## config.mk

```make
export PLATFORM = asap7
export DESIGN_NAME = wb_write_arbiter
export DESIGN_NICKNAME = d
export VERILOG_FILES = /design/src/rtl/wb_write_arbiter.sv
export SDC_FILE = /design/constraint.sdc
export NUM_CORES = 1
export LEC_CHECK = 0
export BUFFER_PORTS_ARGS = -buffer_cell BUFx2_ASAP7_75t_R
export CAP_MARGIN = 10
export CORE_ASPECT_RATIO = 0.8
export CORE_MARGIN = 1.2
export CORE_UTILIZATION = 45
export CORNER = BC
export CTS_CLUSTER_SIZE = 20
export DETAILED_ROUTE_END_ITERATION = 12
export GPL_TIMING_DRIVEN = 0
export PLACE_DENSITY = 0.69
export SETUP_SLACK_MARGIN = 5.0
export SLEW_MARGIN = 15
export SYNTH_ARGS = -nofsm -noshare
export SYNTH_HDL_FRONTEND = slang
export SYNTH_SLANG_ARGS = --single-unit
```

## constraint.sdc

```tcl
# times in ps, capacitances in fF
create_clock -name cpu_clk_50M -period 520 [get_ports cpu_clk_50M]
set_input_delay 104 -clock cpu_clk_50M [delete_from_list [all_inputs] [get_ports cpu_clk_50M]]
set_output_delay 104 -clock cpu_clk_50M [all_outputs]
set_load 10 [all_outputs]
```

## src/rtl/wb_write_arbiter.sv

```systemverilog
// Register-file write-port arbiter: merges in-order pipeline writeback with queued
// long-latency returns, exporting a pending-destination mask and a starvation stall.
module wb_write_arbiter #(
  parameter int unsigned DEPTH      = 2,
  parameter int unsigned STARVE_MAX = 4
) (
  input  logic        cpu_clk_50M,
  input  logic        cpu_rst,
  input  logic        pipe_we,
  input  logic [4:0]  pipe_wa,
  input  logic [31:0] pipe_wd,
  input  logic        lat_valid,
  input  logic [4:0]  lat_wa,
  input  logic [31:0] lat_wd,
  output logic        lat_ready,
  output logic [4:0]  wa,
  output logic [31:0] wd,
  output logic        we,
  output logic [31:0] busy_mask,
  output logic        stall_req
);

  localparam int unsigned AW = $clog2(DEPTH);
  localparam int unsigned SW = $clog2(STARVE_MAX + 1);
  localparam logic [SW-1:0] StarveMax = SW'(STARVE_MAX);

  logic [4:0]    fifo_wa [DEPTH];
  logic [31:0]   fifo_wd [DEPTH];

  logic [AW:0]   wr_ptr_q, wr_ptr_d;
  logic [AW:0]   rd_ptr_q, rd_ptr_d;
  logic [AW:0]   count;
  logic [AW-1:0] wr_idx, rd_idx;
  logic          full, empty;
  logic          push, pop;
  logic          sel_stall, sel_pipe, sel_fifo;
  logic          lose;

  logic [SW-1:0] starve_q, starve_d;
  logic          stall_q, stall_d;

  logic          we_q, we_d;
  logic [4:0]    wa_q, wa_d;
  logic [31:0]   wd_q, wd_d;

  logic [AW-1:0] offset;

  assign wr_idx = wr_ptr_q[AW-1:0];
  assign rd_idx = rd_ptr_q[AW-1:0];
  assign count  = wr_ptr_q - rd_ptr_q;

  // Wrap bit distinguishes full from empty when the index bits coincide.
  assign empty = (wr_ptr_q == rd_ptr_q);
  assign full  = (wr_ptr_q[AW] != rd_ptr_q[AW]) && (wr_idx == rd_idx);

  assign lat_ready = !full;
  // A zero destination still completes the handshake but is never stored.
  assign push      = lat_valid && !full && (lat_wa != 5'd0);

  // Arbitration priority: starved head, then pipeline, then idle-slot drain.
  always_comb begin
    sel_stall = stall_q && !empty;
    sel_pipe  = !sel_stall && pipe_we && (pipe_wa != 5'd0);
    sel_fifo  = !sel_stall && !sel_pipe && !empty;
    pop       = sel_stall || sel_fifo;
  end

  always_comb begin
    we_d = 1'b0;
    wa_d = wa_q;
    wd_d = wd_q;
    if (pop) begin
      we_d = 1'b1;
      wa_d = fifo_wa[rd_idx];
      wd_d = fifo_wd[rd_idx];
    end else if (sel_pipe) begin
      we_d = 1'b1;
      wa_d = pipe_wa;
      wd_d = pipe_wd;
    end
  end

  always_comb begin
    wr_ptr_d = wr_ptr_q;
    rd_ptr_d = rd_ptr_q;
    if (push) begin
      wr_ptr_d = wr_ptr_q + 1'b1;
    end
    if (pop) begin
      rd_ptr_d = rd_ptr_q + 1'b1;
    end
  end

  // Non-empty without a pop means the pipeline won this edge.
  assign lose = !empty && !pop;

  always_comb begin
    starve_d = '0;
    if (lose) begin
      starve_d = (starve_q == StarveMax) ? starve_q : starve_q + SW'(1);
    end
    stall_d = (starve_d == StarveMax);
  end

  always_comb begin
    busy_mask = '0;
    offset    = '0;
    for (int unsigned i = 0; i < DEPTH; i++) begin
      offset = AW'(i) - rd_idx;
      if ({1'b0, offset} < count) begin
        busy_mask[fifo_wa[i]] = 1'b1;
      end
    end
  end

  always_ff @(posedge cpu_clk_50M) begin
    if (push) begin
      fifo_wa[wr_idx] <= lat_wa;
      fifo_wd[wr_idx] <= lat_wd;
    end
  end

  always_ff @(posedge cpu_clk_50M or posedge cpu_rst) begin
    if (cpu_rst) begin
      wr_ptr_q <= '0;
      rd_ptr_q <= '0;
      starve_q <= '0;
      stall_q  <= 1'b0;
      we_q     <= 1'b0;
      wa_q     <= '0;
      wd_q     <= '0;
    end else begin
      wr_ptr_q <= wr_ptr_d;
      rd_ptr_q <= rd_ptr_d;
      starve_q <= starve_d;
      stall_q  <= stall_d;
      we_q     <= we_d;
      wa_q     <= wa_d;
      wd_q     <= wd_d;
    end
  end

  assign we        = we_q;
  assign wa        = wa_q;
  assign wd        = wd_q;
  assign stall_req = stall_q;

endmodule
```

# Word level (Yosys, flattened, before mapping)
# Memories as Yosys holds them, arrays and structs flattened.
# Cells that the tools add are included.
# word_totals
register_bits	46
ram_bits	74
input_bits	78
out_inout_bits	72
word_cells	63
memories	2
# classes
addsub	6
order_cmp	6
eq_ne	5
n_mux	16
bitwise	1
n_reduce_logical	20
# mem_list
name	words	width	read_ports	rd_clocked_by_memory_dff	wr	line_no	text
fifo_wd	2	32	1	0	1	28	logic [31:0] fifo_wd [DEPTH];
fifo_wa	2	5	3	0	1	27	logic [4:0] fifo_wa [DEPTH];
# op_table
op	n
2-to-1 mux 32 bit	4
bitwise OR 32 bit	1
< comparator 5 x 6 -> 1 bit, second input constant	2
logical AND 1 bit	11
demux 1 bit (select 5 bit)	2
>= comparator 5 x 1 -> 1 bit, second input constant	2
2-to-1 mux 5 bit	2
nonzero test 5 bit	2
equality test 3 bit, second input constant	2
2-to-1 mux 1 bit	6
2-to-1 mux 3 bit	2
zero test 1 bit	5
adder 2 x 1 -> 2 bit, second input constant	2
< comparator 1 x 2 -> 1 bit	2
adder 3 x 1 -> 3 bit, second input constant	1
equality test 2 bit	1
nonzero test 2 bit	1
subtractor 1 bit, first input constant	2
subtractor 2 bit	1
equality test 1 bit	1
logical OR 1 bit	1
!= test 1 bit	1

# Depth between registers and ports, before layout
# depth
ltp_word	14
mapped_depth	8
depth_no_buf	4

# Worst setup path after synthesis
# No wires, ideal clock.
# synth_timing
path_type	reg2out
startpoint	register wr_ptr_q[1]
endpoint	output port busy_mask[10]
t_arrival_ps	199.1
t_required_ps	416.0
slack_ps	216.9
path_stages_with_launch	6
path_buffers	1
path_cell_list	DFFASRHQNx1 XNOR2x2 XNOR2x2 OA211x2 BUFx2 AO32x1
# synth_via
elab_chain_cells	5
word_cells_on_any_way	6
classes_between	add/sub: 1; order compare: 2; mux: 2; bitwise: 1
# synth_lines
element	line_no	text
start: declaration	30	logic [AW:0] wr_ptr_q, wr_ptr_d;
start signal: assignment	133	wr_ptr_q <= wr_ptr_d;
subtractor 2 bit *	50	assign count = wr_ptr_q - rd_ptr_q;
< comparator 1 x 2 -> 1 bit	110	if ({1'b0, offset} < count) begin
2-to-1 mux 32 bit	110	
bitwise OR 32 bit (no source line)	--	
2-to-1 mux 32 bit *	110	
end: declaration	19	output logic [31:0] busy_mask,
# Mark *: on every way between the ends. The rest lies on a longest branch, timed or not.

# Worst setup path in the final report
# layout_timing
startpoint	register rd_ptr_q[1]
endpoint	output port busy_mask[16]
# layout_via
elab_chain_cells	5
word_cells_on_any_way	6
classes_between	add/sub: 1; order compare: 2; mux: 2; bitwise: 1
# layout_lines
element	line_no	text
start: declaration	31	logic [AW:0] rd_ptr_q, rd_ptr_d;
start signal: assignment	134	rd_ptr_q <= rd_ptr_d;
subtractor 2 bit *	50	
< comparator 1 x 2 -> 1 bit	110	
2-to-1 mux 32 bit	110	
bitwise OR 32 bit (no source line)	--	
2-to-1 mux 32 bit *	110	
# Marked as above.

==> results.toml <==
[pwr]
p_leak_nw = 57.9
p_total_mw = 2.68
powerDensity_nw_per_um2 = 24700
worst_ir_drop_vdd_v = 0.00693

[worst_setup_path]
crit_end = "busy_mask[16]"
worstSetupStartpoint = "rd_ptr_q[1]$_DFFE_PP0P_"
path_class = "flip-flop to primary output"
max_stage_delay_ps = 46
reg2reg_from = "rd_ptr_q[1]$_DFFE_PP0P_"
cp.buffers_inverters = 2
ff2ff_setup_slack_ps = 312
cp_max_fo = 10
r2r_end = "fifo_wd[0][21]$_DFFE_PP_"
arrival_ps = 279
crit_slowest_cell = "DFFASRHQNx1"
path_cells = "XNOR2x2 -> XNOR2x2 -> OA211x2 -> BUFx2 -> AO32x1 -> BUFx2"
endpoint_kind = "primary output"
cp.required_ps = 416
crit_cells = 6
path_delay_family = "XOR/XNOR gates"
reg2reg_depth = 6
critPathLaunchType = "flip-flop"

[placed_design]
dpl-instance-area_um2 = 103
place_hpwl_um = 1670
finalWeightedCongestion = 0.580
numPortBuffers = 149

[cts]
cts_max_level = 4
clk_pin_slew_worst_paths_ps = 11
clock-sinks = 120
clk_latency_ps = 60
clock-root-buffer = "BUFx4"
cts_setup_buffers = 0
holdBufCountCts = 0
tritoncts = "built"
numCtsBuffers = 17
cts_resized = 0
cts_buffer_depth = 2

[routing]
vias = 7248
wl_um = 2230
drt-wirelength-per-cell_um = 2.32
drc_errors = 0
first_iter_violations = 309
ant_nets = 0
vias_per_cell = 7.52
first_pass_iters = 4

[sta]
setup_viol = 0
hold_violations = 0
post-route-period-util = 0.737
max_freq_ghz = 2.61
maxSlewHeadroom = 0.492
final_max_slew_viol_count = 0
fin_crit_ps = 383
hold_ws_ps = 44.9
clock_skew_ps = 3.27
rsz0062_at_grt = "no"
finalSetupTns_ps = 0
worst_pin_slew_ps = 163

[floorplan]
start_util = 0.466
chipWidth_um = 18.0
core_area_um2 = 189
std_cell_rows = 45
die-area_um2 = 269
die_h_um = 14.9
ios = 150

[cells_and_area]
fin_nets = 939
n_antenna_cell = 0
area_growth_pct = 23.4
final_area_um2 = 109
postLayoutCoreUtil = 0.575
drive_gt1_frac = 0.336

[synthesis]
ys_warn_count = 1
post_synth_instance_area_um2 = 88.0
ys_ff_latch = 120
synthCells = 648
ys_seq_area_frac = 0.443
synth.distinct_cells = 30
syn_avg_cell_area_um2 = 0.136

[global_route]
overflow = 0
grt_util_all_layers = 0.0986
grt_pass1_vias = 6707
grt_start_max_net_pins = 47
grt_pass1_wl_um = 3410

[hold_path]
hp-class = "flip-flop to flip-flop"

[job]
maxCapViolations = 0

[outcome]
outcome = "complete, no violations"
==> power by group <==
group | total, mW | internal [mW] | switching [mW]
combinational | 1.54 | 0.608 | 0.933
sequential | 0.740 | 0.648 | 0.0928
clock | 0.397 | 0.260 | 0.137
==> placed cells by master, fill, tap and decap left out, types with 32 or more instances in the layout <==
master	count
AO221x1	38
TIEHIx1	46
NOR2x1	41
AOI21x1	37
BUFx2	188
AO21x1	83
INVx1	86
DFFASRHQNx1	46
AND3x1	89
AO32x1	32
DFFHQNx1	74
==> tightest hold or removal path: cells and delay by family, from the launching register on <==
family / cells / cell delay (ps)
buf+inv: 1 / 7
compound gates: 1 / 15
flops: 1 / 34
==> worst min path at each step <==
stage	start	to	slack, ps	cells past startpoint
after floorplan	fifo_wd[0][0]$_DFFE_PP_	fifo_wd[0][0]$_DFFE_PP_	43	2
after global placement	fifo_wd[0][12]$_DFFE_PP_	fifo_wd[0][12]$_DFFE_PP_	44	2
after detailed placement	fifo_wd[0][3]$_DFFE_PP_	fifo_wd[0][3]$_DFFE_PP_	44	2
after CTS	fifo_wd[0][3]$_DFFE_PP_	fifo_wd[0][3]$_DFFE_PP_	45	2
after global routing	fifo_wd[0][31]$_DFFE_PP_	fifo_wd[0][31]$_DFFE_PP_	46	2
final	fifo_wd[0][12]$_DFFE_PP_	fifo_wd[0][12]$_DFFE_PP_	45	2
==> metrics by stage <==
stage	std cells	setup WS, ps
final	964	137
after global routing	964	129
after CTS	964	139
after detailed placement	932	204
after global placement	932	207
after floorplan	693	217
==> cells in the mapped netlist <==
cell type     n  area share
AND3x1       89       0.088
OAI21x1       1      0.0013
AO32x1       32       0.042
BUFx12f       6       0.018
DFFHQNx1     74        0.25
BUFx2        32       0.027
OR5x1         2      0.0027
AO221x1      38       0.063
NOR2x1       41       0.041
NAND2x1       2      0.0020
XOR2x2        2      0.0036
AND4x1        1      0.0012
INVx1        86       0.043
DFFASRHQNx1  46        0.20
XOR2x1        1      0.0020
OA21x2        1      0.0012
OR2x2         1     0.00099
XNOR2x2       6       0.011
AO21x2       31       0.036
AOI21x1      37       0.049
AO21x1       83       0.083
NAND2x2       2      0.0033
NAND3x1       1      0.0018
BUFx6f        3      0.0050
BUFx4f        1      0.0013
AND2x2       12       0.012
BUFx3        12       0.012
OA211x2       3      0.0040
AND2x4        1      0.0017
TIEHIx1       1     0.00050
==> flip-flops by register name, indices dropped and copies added (netlist names) <==
name,count
fifo_wa,10
we,1
wa,5
starve_q,3
rd_ptr_q,2
wd,32
wr_ptr_q,2
stall_req,1
fifo_wd,64
==> metal layers <==
metal / wire, µm / up-vias / track usage
M7: 0 / - / 0
M3: 992 / 577 / 0.180
M2: 857 / 3885 / 0.234
M1: - / 2660 / -
M5: 114 / 0 / 0.0338
M6: 0 / 0 / 0
M4: 269 / 126 / 0.0368
==> cells by family (layout without fill, tap and decap cells) <==
group,after synthesis,count (layout),share of synthesized area
buffers and inverters,140,321,0.105
other,1,46,0.000497
DFF,120,120,0.443
and+or+nand+nor,152,152,0.155
xor gates and xnor gates,9,9,0.0166
AOI/OAI and AO/OA,226,226,0.279
==> layout make-up <==
cell class | count | area (µm²)
Timing Repair Buffer | 149 | 10.9
Tap cell | 90 | 2.62
Clock buffer | 30 | 5.03
Buffer | 54 | 5.51
Inverter | 86 | 3.78
Sequential cell | 120 | 39.0
Multi-Input combinational cell | 387 | 39.7
Clock inverter | 2 | 0.117
Tie cell | 46 | 2.01
Fill cell | 1038 | 80.4
Note: power is estimated with default switching activity, not from simulation.
